<file path="src/rtl/mb_pkg.sv">
// Shared definitions for the mb packer and the mb serializer.
// Block geometry, FSM encoding and the FIFO entry layout.
package mb_pkg;

   localparam int BLK = 64;
   localparam int PW  = $clog2(BLK);

   typedef enum logic [1:0] {
      IDLE  = 2'd0,
      SCAN  = 2'd1,
      WRITE = 2'd2
   } mb_state_e;

   typedef struct packed {
      logic [BLK-1:0]    sign;
      logic [BLK*PW-1:0] pos;
      logic [PW:0]       size;
      logic              slice_end;
      logic              no_sign;
   } mb_entry_t;

endpackage

</file>
<file path="src/rtl/mb_pack_lsb_find.sv">
// Combinational priority encoder: index of the lowest set bit.
// idx is 0 when nothing is set; any qualifies it.
module lsb_find #(
   parameter int BLK = 64,
   parameter int PW  = $clog2(BLK)
) (
   input  logic [BLK-1:0] in_vec,
   output logic [PW-1:0]  idx,
   output logic           any
);

   always_comb begin
      idx = '0;
      for (int i = BLK - 1; i >= 0; i--) begin
         if (in_vec[i]) idx = PW'(i);
      end
   end

   assign any = |in_vec;

endmodule

</file>
<file path="src/rtl/mb_pack.sv">
// Compacts the set significance bits of a block into a top-aligned
// {sign, pos, size, slice_end, no_sign} entry for the mb FIFO.
module mb_pack
   import mb_pkg::*;
(
   input  logic              clk,
   input  logic              rst,
   input  logic              clk_en,
   input  logic              in_valid,
   output logic              in_ready,
   input  logic [BLK-1:0]    sig_in,
   input  logic [BLK-1:0]    sgn_in,
   input  logic              slice_end_in,
   input  logic              mb_full,
   output logic              mb_wr,
   output logic [BLK-1:0]    sign_out,
   output logic [BLK*PW-1:0] pos_out,
   output logic [PW:0]       size_out,
   output logic              slice_end_out,
   output logic              no_sign_out
);

   localparam logic [PW-1:0] SLOT_TOP = PW'(BLK - 1);

   mb_state_e         state_q, state_d;
   logic [BLK-1:0]    rem_q, rem_d;
   logic [BLK-1:0]    sgn_q, sgn_d;
   logic [PW:0]       cnt_q, cnt_d;
   logic [BLK-1:0]    sign_q, sign_d;
   logic [BLK*PW-1:0] pos_q, pos_d;
   logic              slice_end_q, slice_end_d;
   logic              no_sign_q, no_sign_d;

   logic [PW-1:0]     idx;
   logic              any;
   logic [BLK-1:0]    rem_clr;
   logic [PW-1:0]     slot;

   lsb_find #(.BLK(BLK), .PW(PW)) u_lsb (
      .in_vec (rem_q),
      .idx    (idx),
      .any    (any)
   );

   assign rem_clr = rem_q & (rem_q - BLK'(1));
   assign slot    = SLOT_TOP - cnt_q[PW-1:0];

   assign in_ready = clk_en && (state_q == IDLE);
   assign mb_wr    = clk_en && (state_q == WRITE) && !mb_full;

   always_comb begin
      state_d     = state_q;
      rem_d       = rem_q;
      sgn_d       = sgn_q;
      cnt_d       = cnt_q;
      sign_d      = sign_q;
      pos_d       = pos_q;
      slice_end_d = slice_end_q;
      no_sign_d   = no_sign_q;
      if (clk_en) begin
         unique case (state_q)
            IDLE: begin
               if (in_valid) begin
                  rem_d       = sig_in;
                  sgn_d       = sgn_in;
                  slice_end_d = slice_end_in;
                  sign_d      = '0;
                  pos_d       = '0;
                  cnt_d       = '0;
                  state_d     = SCAN;
               end
            end
            SCAN: begin
               if (any) begin
                  for (int s = 0; s < BLK; s++) begin
                     if (slot == PW'(s)) begin
                        pos_d[s*PW +: PW] = idx;
                        sign_d[s]         = sgn_q[idx];
                     end
                  end
                  rem_d = rem_clr;
                  cnt_d = cnt_q + (PW+1)'(1);
               end
               // Covers both the final set bit and an empty block.
               if (rem_clr == '0) begin
                  state_d   = WRITE;
                  no_sign_d = (cnt_d == '0);
               end
            end
            WRITE: begin
               if (!mb_full) state_d = IDLE;
            end
            default: state_d = IDLE;
         endcase
      end
   end

   always_ff @(posedge clk) begin
      if (rst) begin
         state_q     <= IDLE;
         rem_q       <= '0;
         sgn_q       <= '0;
         cnt_q       <= '0;
         sign_q      <= '0;
         pos_q       <= '0;
         slice_end_q <= 1'b0;
         no_sign_q   <= 1'b0;
      end else begin
         state_q     <= state_d;
         rem_q       <= rem_d;
         sgn_q       <= sgn_d;
         cnt_q       <= cnt_d;
         sign_q      <= sign_d;
         pos_q       <= pos_d;
         slice_end_q <= slice_end_d;
         no_sign_q   <= no_sign_d;
      end
   end

   assign sign_out      = sign_q;
   assign pos_out       = pos_q;
   assign size_out      = cnt_q;
   assign slice_end_out = slice_end_q;
   assign no_sign_out   = no_sign_q;

endmodule
</file>
<file path="config.mk">
export PLATFORM = asap7
export DESIGN_NAME = mb_pack
export DESIGN_NICKNAME = d
export VERILOG_FILES = /design/src/rtl/mb_pkg.sv /design/src/rtl/mb_pack_lsb_find.sv /design/src/rtl/mb_pack.sv
export SDC_FILE = /design/constraint.sdc
export NUM_CORES = 1
export LEC_CHECK = 0
export ABC_CLOCK_PERIOD_IN_PS = 1460
export BUFFER_PORTS_ARGS = -buffer_cell BUFx2_ASAP7_75t_R
export CORE_MARGIN = 1
export CORE_UTILIZATION = 46
export CORNER = TC
export CTS_CLUSTER_DIAMETER = 20
export DETAILED_ROUTE_END_ITERATION = 7
export PLACE_DENSITY = 0.73
export SYNTH_ARGS = -nofsm -noshare
export SYNTH_HDL_FRONTEND = slang
export SYNTH_SLANG_ARGS = --single-unit
</file>
<file path="constraint.sdc">
# times in ps, capacitances in fF
create_clock -name clk -period 1460 [get_ports clk]
set_input_delay 292 -clock clk [delete_from_list [all_inputs] [get_ports clk]]
set_output_delay 292 -clock clk [all_outputs]
set_load 2 [all_outputs]
</file>
==> results of run 1 <==
[worst max path at each step]
stage,endpoint,slack (ps),cells after the start
CTS,sign_out[6]$_SDFFE_PP0P_,650,20
detailed placement,pos_out[355]$_SDFFE_PP0P_,571,8
finish,sign_out[63]$_SDFFE_PP0P_,632,12
global placement,pos_out[360]$_SDFFE_PP0P_,575,8
floorplan,in_ready,792,3
global route,sign_out[8]$_SDFFE_PP0P_,611,20
[cells in the mapped netlist, types with 37 or more instances]
library cell,instances,area (sq um)
INVx1,605,26.5
AO21x1,307,26.9
BUFx2,250,18.2
AND3x1,91,7.96
OR2x2,159,13.9
AND2x2,87,7.61
NAND2x1,172,15.0
OR3x1,107,9.36
OAI21x1,126,14.7
AND4x1,48,4.90
AOI21x1,54,6.30
DFFHQNx1,587,171
AOI211x1,37,6.47
OA211x2,487,56.8
[layer usage]
metal	GRT usage, %	part of all wire, %
M7	0	0
M6	0.243	0.20
M5	2.56	3.4
M4	3.77	12
M3	25.7	47
M2	31.1	37
[power by group through the flow]
stage	clock, mW	sequential, mW	combinational [mW]
6_report	0.341	0.559	0.348
5_1_grt	0.357	0.561	0.364
4_1_cts	0.343	0.560	0.347
3_5_place_dp	0	0.577	0.346
3_3_place_gp	0	0.576	0.344
2_1_floorplan	0	0.571	0.280
[placed cells by master, fill, tap and decap left out, types with 2 or more instances in the layout]
| cell | count |
|---|---|
| AND3x1 | 91 |
| INVx3 | 4 |
| OR5x1 | 4 |
| CKINVDCx6p67 | 2 |
| DFFHQNx1 | 586 |
| MAJx2 | 10 |
| OA22x2 | 2 |
| NOR2x1 | 9 |
| AO21x2 | 2 |
| AOI21x1 | 54 |
| BUFx2 | 599 |
| AND4x1 | 48 |
| OR3x1 | 107 |
| AND5x1 | 8 |
| OA211x2 | 487 |
| NAND2x1 | 172 |
| AO22x1 | 3 |
| AOI211x1 | 37 |
| OAI21x1 | 126 |
| BUFx16f | 28 |
| BUFx24 | 2 |
| AO21x1 | 306 |
| INVx1 | 604 |
| BUFx6f | 5 |
| AOI22x1 | 2 |
| OA21x2 | 23 |
| BUFx3 | 17 |
| BUFx8 | 3 |
| AO32x1 | 34 |
| OR2x2 | 159 |
| BUFx10 | 3 |
| BUFx4f | 8 |
| OR4x1 | 8 |
| AND2x2 | 87 |
[worst reg2reg max path, stage by stage, from the launching register on]
cell and delay (ps):
DFFHQNx1 97, AND3x1 71, AND3x1 57, AND3x1 57
AND3x1 49, AND3x1 49, INVx1 30, OA21x2 99
BUFx3 85, NAND2x1 137, INVx1 29, OR3x1 38
OAI21x1 10
[logic make-up (layout without fill, tap and decap cells)]
logic type	after synthesis	count (layout)	share of synthesized area (%)
AO/OA/AOI/OAI	1078	1078	29.7
buffers and inverters	867	1277	11.7
AND/OR/NAND/NOR	695	695	15.5
flip-flops	587	587	42.7
adder cells (fa/ha/maj)	10	10	0.328
[area by class of cell]
cell class	instances	area (sq um)	share of cell area, %
Multi-Input combinational cell	1783	182	40.8
Timing Repair Buffer	614	45.7	10.2
Inverter	605	26.5	5.93
Clock buffer	51	12.1	2.70
Sequential cell	587	171	38.3
Clock inverter	7	1.14	0.254
Tap cell	271	7.90	1.77
[registers in the layout, summed over array words and instances, names as in the netlist]
name	count
sgn_q	64
pos_out	384
sign_out	64
state_q	2
size_out	7
rem_q	64
slice_end_out	1
no_sign_out	1
==> results.sh, run 1 <==
export IMPL_fmax_mhz=1210
export IMPL_r2r_cells=12
export IMPL_die_area_sq_um=993
export IMPL_start_util_pct=46.7
export IMPL_maxCapViolCount=0
export IMPL_status="finished with violations"
export IMPL_first_global_vias=26892
export IMPL_area_growth_pct=11.6
export IMPL_p_sw_share_pct=30.7
export IMPL_grt_pass1_wl_um=16300
export IMPL_drt_iter0_drc=888
export IMPL_final_util_pct=52.1
export IMPL_netSwitchingPower_uw=383
export IMPL_viasPerCell=8.02
export IMPL_io_buffer_count=592
export IMPL_cts_clk_slew_worst_paths_ps=18
export IMPL_fin_crit_sh_pct=56.7
export IMPL_pin_count=593
export IMPL_ys_dominant_reg_cell="DFFHQNx1"
export IMPL_crit_path_start_kind="register"
export IMPL_die_h_um=31.5
export IMPL_r2r_end="sign_out[63]$_SDFFE_PP0P_"
export IMPL_max_slew_margin_pct=-1.21
export IMPL_num_rows=108
export IMPL_crit_start="rem_q[0]$_SDFFE_PP0P_"
export IMPL_drt_wl_total_um=11300
export IMPL_hold_viol_final=0
export IMPL_drtPass1Iterations=4
export IMPL_hold_ws_ps=60.0
export IMPL_tightest_slew_ps=324
export IMPL_pwr_share_comb_pct=27.9
export IMPL_synthesis_area_sq_um=401
export IMPL_yosysSeqAreaShare_pct=42.7
export IMPL_leakagePower_nw=413
export IMPL_vias=31434
export IMPL_final_area_sq_um=447
export IMPL_p_seq_share_pct=44.8
export IMPL_power_density_nw_per_um2=2790
export IMPL_final_cells=3918
export IMPL_clkPwrFrac_pct=27.3
export IMPL_fp_coreArea_sq_um=858
export IMPL_path_cells="AND3x1 -> AND3x1 -> AND3x1 -> AND3x1 -> AND3x1 -> INVx1 -> OA21x2 -> BUFx3 -> NAND2x1 -> INVx1 -> OR3x1 -> OAI21x1"
export IMPL_h_tree_depth=1
export IMPL_critPathMaxFanout=53
export IMPL_cts_buffer_depth=3
export IMPL_timing_rr_start="rem_q[0]$_SDFFE_PP0P_"
export IMPL_skew_ps=17.1
export IMPL_min_period_ps=828
export IMPL_critPathMaxStageDelay_ps=99
export IMPL_fin_ws_ps=632
export IMPL_hold_buffers=0
export IMPL_drive_gt1_share_pct=39.6
export IMPL_power_internal_uw=865
export IMPL_syn_avg_cell_area_sq_um=0.124
export IMPL_wl_m3_um=5250
export IMPL_fp_dieW_um=31.5
export IMPL_cts_resized=0
export IMPL_setup_viol=0
export IMPL_reg2reg_slack_ps=632
export IMPL_critPathArrivalTime_ps=912
export IMPL_final_setup_tns_ps=0
export IMPL_power_mw=1.25
export IMPL_cts_buffers=31
export IMPL_hold_path_class="register to register"
export IMPL_rsz0062_at_grt="false"
export IMPL_grt_use_total_pct=13.0
export IMPL_ir_worst_vdd_v=0.00161
export IMPL_min_from="no_sign_out$_SDFFE_PP0P_"
export IMPL_antenna_cells=0
export IMPL_wire_per_inst_um=2.88
export IMPL_synthCells=3237
export IMPL_synth_nets=3371
export IMPL_cts_tree="built"
export IMPL_hold_end="no_sign_out$_SDFFE_PP0P_"
export IMPL_yosysWarnings=1
export IMPL_grt_start_max_net_pins=120
export IMPL_overflow=0
export IMPL_wl_m2_um=4220
export IMPL_dp_worst_setup_slack_ps=571
export IMPL_worstSetupPathType="register to register"
export IMPL_netlist_cell_type_count=34
export IMPL_ys_ff_latch=587
export IMPL_routabilityCongestion=0.575
export IMPL_crit_top_cell="AND3x1"
export IMPL_cp_slowest_cell="OA21x2"
export IMPL_drc_errors=0
export IMPL_async_flop_share_pct=0
export IMPL_hpwlAfterDp_um=7710
export IMPL_clock_root_buffer="BUFx8"
export IMPL_violations="max-slew violations"
export IMPL_cts_setup_buffers=0
export IMPL_critPathRequiredTime_ps=1543
export IMPL_worstPathBufferInverterCount=3
export IMPL_whs_path_depth=1
export IMPL_path_delay_family="simple AND/OR/NAND/NOR gates"
export IMPL_clock_sinks=587
export IMPL_ant_nets=0
export IMPL_wl_m4_um=1390
export IMPL_placedCellCount=3859
export IMPL_clk_latency_ps=111
export IMPL_critPathCaptureType="register"
export IMPL_nets=3756
export IMPL_post_dp_cell_area_sq_um=433
export IMPL_fillers=4548
export IMPL_slew_violations=11
Power figures use the tool's default switching activity.
==> run 2: changes to the inputs <==
- ABC_CLOCK_PERIOD_IN_PS: 1460 -> 695
- PLACE_DENSITY: 0.73 -> 0.76
- clock period: 1460 -> 695 ps (I/O delays scaled with it)
==> results.sh, run 2 (synthesized netlist as in run 1, its figures left out) <==
export IMPL_status="finished with violations"
export IMPL_violations="max-slew violations"
export IMPL_clock_root_buffer="BUFx8"
export IMPL_dr_max_layer_used="M6"
export IMPL_ant_nets=0
export IMPL_wl_m3_um=5310
export IMPL_tightest_slew_ps=323
export IMPL_grt_pass1_wl_um=16400
export IMPL_cts_buffers=34
export IMPL_final_cells=3959
export IMPL_leakagePower_nw=424
export IMPL_final_cell_mix="604 x INVx1, 596 x BUFx2, 586 x DFFHQNx1"
export IMPL_overflow=0
export IMPL_regArea_sq_um=171
export IMPL_drt_iter0_drc=982
export IMPL_cts_resized=0
export IMPL_p_seq_share_pct=43.1
export IMPL_setup_viol=0
export IMPL_viasPerCell=8.00
export IMPL_min_period_ps=680
export IMPL_skew_ps=10.2
export IMPL_whs_path_depth=1
export IMPL_nets=3798
export IMPL_r2r_cells=21
export IMPL_grt_start_max_net_pins=134
export IMPL_wl_m2_um=4150
export IMPL_worstSetupPathType="register to register"
export IMPL_die_h_um=31.5
export IMPL_hold_ws_ps=58.7
export IMPL_grt_use_total_pct=13.1
export IMPL_start_util_pct=46.7
export IMPL_placedCellCount=3898
export IMPL_r2r_end="sign_out[62]$_SDFFE_PP0P_"
export IMPL_die_area_sq_um=993
export IMPL_ir_worst_vdd_v=0.00261
export IMPL_max_slew_margin_pct=-0.879
export IMPL_hold_path_class="register to register"
export IMPL_routabilityCongestion=0.587
export IMPL_critPathMaxFanout=8
export IMPL_hold_viol_final=0
export IMPL_cts_tree="built"
export IMPL_area_growth_pct=13.1
export IMPL_pwr_share_comb_pct=27.5
export IMPL_vias=31678
export IMPL_cts_clk_slew_worst_paths_ps=22
export IMPL_min_from="no_sign_out$_SDFFE_PP0P_"
export IMPL_maxCapViolCount=0
export IMPL_fillers=4403
export IMPL_clk_latency_ps=95
export IMPL_wire_per_inst_um=2.85
export IMPL_critPathArrivalTime_ps=760
export IMPL_drc_errors=0
export IMPL_crit_top_cell="OA211x2"
export IMPL_hold_end="no_sign_out$_SDFFE_PP0P_"
export IMPL_largest_register_ffs=384
export IMPL_drtPass1Iterations=6
export IMPL_reg2reg_slack_ps=15
export IMPL_timing_rr_start="rem_q[63]$_SDFFE_PP0P_"
export IMPL_power_internal_mw=1.90
export IMPL_pin_count=593
export IMPL_io_buffer_count=592
export IMPL_p_sw_share_pct=30.2
export IMPL_hpwlAfterDp_um=8010
export IMPL_wl_m4_um=1410
export IMPL_antenna_cells=0
export IMPL_critPathMaxStageDelay_ps=58
export IMPL_path_cells="AND2x4 -> OA211x2 -> OA211x2 -> OA211x2 -> OA211x2 -> OA211x2 -> OA211x2 -> OA211x2 -> OAI21x1 -> AO221x1 -> AOI22x1 -> BUFx3 -> AOI211x1 -> AOI211x1 -> OR3x1 -> OA211x2 -> OR4x1 -> AOI22x1 -> BUFx6f -> BUFx3 -> OAI21x1"
export IMPL_netSwitchingPower_uw=823
export IMPL_fp_dieW_um=31.5
export IMPL_first_global_vias=27358
export IMPL_cp_slowest_cell="DFFHQNx1"
export IMPL_rsz0062_at_grt="false"
export IMPL_fmax_mhz=1470
export IMPL_final_common_cell="INVx1"
export IMPL_fin_crit_sh_pct=97.8
export IMPL_critPathCaptureType="register"
export IMPL_num_rows=108
export IMPL_critPathRequiredTime_ps=775
export IMPL_fp_coreArea_sq_um=858
export IMPL_cts_buffer_depth=3
export IMPL_slew_violations=11
export IMPL_power_density_nw_per_um2=6010
export IMPL_multi_input_area_sq_um=182
export IMPL_drt_wl_total_um=11300
export IMPL_crit_path_start_kind="register"
export IMPL_drive_gt1_share_pct=40.3
export IMPL_clock_sinks=587
export IMPL_final_setup_tns_ps=0
export IMPL_h_tree_depth=2
export IMPL_clkPwrFrac_pct=29.4
-- run 2: changes by cell type in the layout (fill, tap and decap cells not counted) --
cell / previous run / this run
BUFx10: 3 / 6
BUFx16f: 28 / 30
BUFx2: 599 / 596
BUFx24: 2 / 5
BUFx3: 17 / 46
BUFx4f: 8 / 3
BUFx6f: 5 / 14
BUFx8: 3 / 5
CKINVDCx10: 0 / 1
CKINVDCx6p67: 2 / 0
INVx13: 0 / 1
INVx5: 0 / 1
-- run 2: worst max-delay path by stage --
stage,endpoint,slack (ps),from
after floorplan,sign_out[12]$_SDFFE_PP0P_,45,rem_q[63]$_SDFFE_PP0P_
after global placement,state_q[1]$_SDFFE_PP0P_,34,rem_q[13]$_SDFFE_PP0P_
after detailed placement,state_q[1]$_SDFFE_PP0P_,26,rem_q[13]$_SDFFE_PP0P_
after CTS,sign_out[62]$_SDFFE_PP0P_,20,rem_q[59]$_SDFFE_PP0P_
after global routing,sign_out[62]$_SDFFE_PP0P_,0.8,rem_q[63]$_SDFFE_PP0P_
final,sign_out[62]$_SDFFE_PP0P_,15,rem_q[63]$_SDFFE_PP0P_
-- run 2: routing by layer --
layer	GRT usage, %	vias up
M1	-	11758
M6	0	0
M2	31.2	17004
M5	2.79	4
M7	0	-
M4	3.81	438
M3	25.9	2474
-- run 2: worst max-delay path: cells and delay by family, from the launching register on --
kind	cells	cell delay, ps
compound gates	15	400
buf+inv	3	96
flops	1	58
simple gates	3	102
-- run 2: stage by stage --
step	cell area (sq um)	worst slack, ps	power [mW]	utilization, %
6_report	453	15.2	2.72	52.8
5_1_grt	453	0.789	2.79	52.8
3_3_place_gp	438	34.4	1.95	51.0
2_1_floorplan	401	45.0	1.79	-
3_5_place_dp	438	26.2	1.95	51.0
4_1_cts	453	19.9	2.72	52.8
-- run 2: area by class of cell --
cell class | instances | area share (%)
repair buffers | 653 | 11.0
clock inverters | 8 | 0.245
clock buffers | 52 | 3.09
multi-input cells | 1783 | 40.3
inverters | 605 | 5.85
well taps | 271 | 1.75
flip-flops and latches | 587 | 37.8
-- run 2: what timing repair did --
action | 4_1_cts | 5_1_grt
hold buffers | 0 | 0
setup endpoints to repair | 0 | 4
setup buffers | 0 | 1
-- run 2: power by group through the flow --
| stage | Clock (mW) | Combinational (mW) | Sequential, mW |
|---|---|---|---|
| after floorplan | 0 | 0.587 | 1.20 |
| after global placement | 0 | 0.739 | 1.21 |
| after detailed placement | 0 | 0.743 | 1.21 |
| after CTS | 0.803 | 0.746 | 1.18 |
| after global routing | 0.829 | 0.782 | 1.18 |
| final | 0.800 | 0.749 | 1.17 |
==> run 3: changes to the inputs <==
- ABC_CLOCK_PERIOD_IN_PS: 695 -> 770
- PLACE_DENSITY: 0.76 -> 0.73
- clock period: 695 -> 770 ps (I/O delays scaled with it)
==> results.sh, run 3 (synthesized netlist as in run 1, its figures left out) <==
export IMPL_cts_buffers=31
export IMPL_worstPathBufferInverterCount=2
export IMPL_hold_ws_ps=59.1
export IMPL_clock_sinks=587
export IMPL_violations="max-slew violations"
export IMPL_hold_viol_final=0
export IMPL_final_cell_mix="604 x INVx1, 600 x BUFx2, 586 x DFFHQNx1"
export IMPL_crit_path_start_kind="register"
export IMPL_ant_nets=0
export IMPL_power_internal_mw=1.65
export IMPL_final_util_pct=52.2
export IMPL_h_tree_depth=1
export IMPL_fin_crit_sh_pct=96.0
export IMPL_critPathArrivalTime_ps=833
export IMPL_vias=31704
export IMPL_fp_dieW_um=31.5
export IMPL_power_density_nw_per_um2=5290
export IMPL_r2r_cells=20
export IMPL_setup_viol=0
export IMPL_critPathMaxStageDelay_ps=69
export IMPL_viasPerCell=8.07
export IMPL_critPathRequiredTime_ps=864
export IMPL_clock_root_buffer="BUFx8"
export IMPL_antenna_cells=0
export IMPL_slew_violations=8
export IMPL_timing_rr_start="rem_q[63]$_SDFFE_PP0P_"
export IMPL_dp_worst_setup_slack_ps=50.4
export IMPL_hpwlAfterDp_um=7950
export IMPL_p_sw_share_pct=30.5
export IMPL_worstSetupPathType="register to register"
export IMPL_path_delay_family="compound AO/OA/AOI/OAI gates"
export IMPL_reg2reg_slack_ps=31
export IMPL_r2r_end="sign_out[52]$_SDFFE_PP0P_"
export IMPL_status="finished with violations"
export IMPL_critPathCaptureType="register"
export IMPL_area_growth_pct=11.8
export IMPL_drt_wl_total_um=11300
export IMPL_clk_latency_ps=109
export IMPL_cts_tree="built"
export IMPL_grt_pass1_wl_um=16300
export IMPL_cts_clk_slew_worst_paths_ps=20
export IMPL_drive_gt1_share_pct=39.9
export IMPL_drt_iter0_drc=1019
export IMPL_cp_slowest_cell="DFFHQNx1"
export IMPL_whs_path_depth=1
export IMPL_wire_per_inst_um=2.86
export IMPL_drtPass1Iterations=4
export IMPL_die_h_um=31.5
export IMPL_grt_start_max_net_pins=158
export IMPL_nets=3773
export IMPL_cts_buffer_depth=3
export IMPL_fmax_mhz=1350
export IMPL_maxCapViolCount=0
export IMPL_path_cells="AND2x4 -> OA211x2 -> OA211x2 -> OA211x2 -> OA211x2 -> OA211x2 -> OA211x2 -> OA211x2 -> OAI21x1 -> AO221x1 -> AOI22x1 -> AOI21x1 -> BUFx6f -> OA21x2 -> OAI21x1 -> OA211x2 -> OR4x1 -> AOI22x1 -> BUFx3 -> OAI21x1"
export IMPL_crit_top_cell="OA211x2"
export IMPL_tightest_slew_ps=323
export IMPL_final_setup_tns_ps=0
export IMPL_pwr_share_comb_pct=28.0
export IMPL_skew_ps=15.0
export IMPL_grt_use_total_pct=12.9
export IMPL_fin_ws_ps=30.7
export IMPL_start_util_pct=46.7
export IMPL_cts_setup_buffers=0
export IMPL_clkPwrFrac_pct=27.3
export IMPL_first_global_vias=27093
export IMPL_final_common_cell="INVx1"
export IMPL_hold_path_class="register to register"
export IMPL_hold_end="no_sign_out$_SDFFE_PP0P_"
export IMPL_max_slew_margin_pct=-0.916
export IMPL_min_period_ps=739
export IMPL_final_cells=3931
export IMPL_critPathMaxFanout=22
export IMPL_min_from="no_sign_out$_SDFFE_PP0P_"
export IMPL_die_area_sq_um=993
export IMPL_crit_start="rem_q[63]$_SDFFE_PP0P_"
export IMPL_leakagePower_nw=415
export IMPL_placedCellCount=3877
export IMPL_overflow=0
export IMPL_largest_register_ffs=384
export IMPL_netSwitchingPower_uw=723
export IMPL_pin_count=593
export IMPL_post_dp_cell_area_sq_um=435
export IMPL_routabilityCongestion=0.580
export IMPL_power_mw=2.37
export IMPL_num_rows=108
export IMPL_hold_buffers=0
export IMPL_fp_coreArea_sq_um=858
export IMPL_final_area_sq_um=448
export IMPL_ir_worst_vdd_v=0.00258
export IMPL_p_seq_share_pct=44.7
export IMPL_rsz0062_at_grt="false"
export IMPL_cts_resized=0
export IMPL_io_buffer_count=592
export IMPL_drc_errors=0
run 3: cell types whose count changed in the layout (fill, tap and decap cells not counted), moves of 2 or more:
cell,change
BUFx24,-3
BUFx2,+4
BUFx10,-4
BUFx4f,+4
BUFx8,-2
BUFx3,-16
BUFx16f,-2
BUFx6f,-4
INVx3,-4
run 3: power groups by stage:
stage	Sequential [mW]	Combinational, mW	Clock [mW]
floorplan	1.08	0.530	0
global placement	1.09	0.658	0
detailed placement	1.09	0.660	0
CTS	1.06	0.662	0.652
global route	1.06	0.693	0.674
finish	1.06	0.664	0.647
run 3: area by class of cell:
class	instances	area (sq um)
sequential	587	171
multi-input combinational	1783	182
fill	4423	410
clock inverter	3	0.612
tap	271	7.90
timing repair buffer	631	47.2
inverter	605	26.5
clock buffer	51	12.3
run 3: worst max-delay path by stage:
stage          slack, ps                        end  depth (start not counted)
3_5_place_dp          50  sign_out[54]$_SDFFE_PP0P_                         19
6_report              31  sign_out[52]$_SDFFE_PP0P_                         20
2_1_floorplan        120  sign_out[12]$_SDFFE_PP0P_                         21
5_1_grt               13     rem_q[57]$_SDFFE_PP0P_                         12
4_1_cts               35  sign_out[52]$_SDFFE_PP0P_                         19
3_3_place_gp          51  sign_out[52]$_SDFFE_PP0P_                         19
run 3: worst reg2reg max path, stage by stage, from the launching register on:
cell and delay (ps):
DFFHQNx1 69, AND2x4 33, OA211x2 32, OA211x2 33, OA211x2 32, OA211x2 33
OA211x2 32, OA211x2 32, OA211x2 33, OAI21x1 13, AO221x1 30, AOI22x1 20
AOI21x1 38, BUFx6f 38, OA21x2 35, OAI21x1 10, OA211x2 37, OR4x1 40
AOI22x1 39, BUFx3 60, OAI21x1 38
run 3: per-layer routing:
layer	wire length, um	vias to the layer above	global-route usage [%]	part of all wire (%)
M1	-	11705	-	-
M4	1370	405	3.86	12
M6	0	0	0	0
M5	432	2	2.77	3.8
M7	0	-	0	0
M3	5270	2391	25.7	47
M2	4190	17201	30.8	37
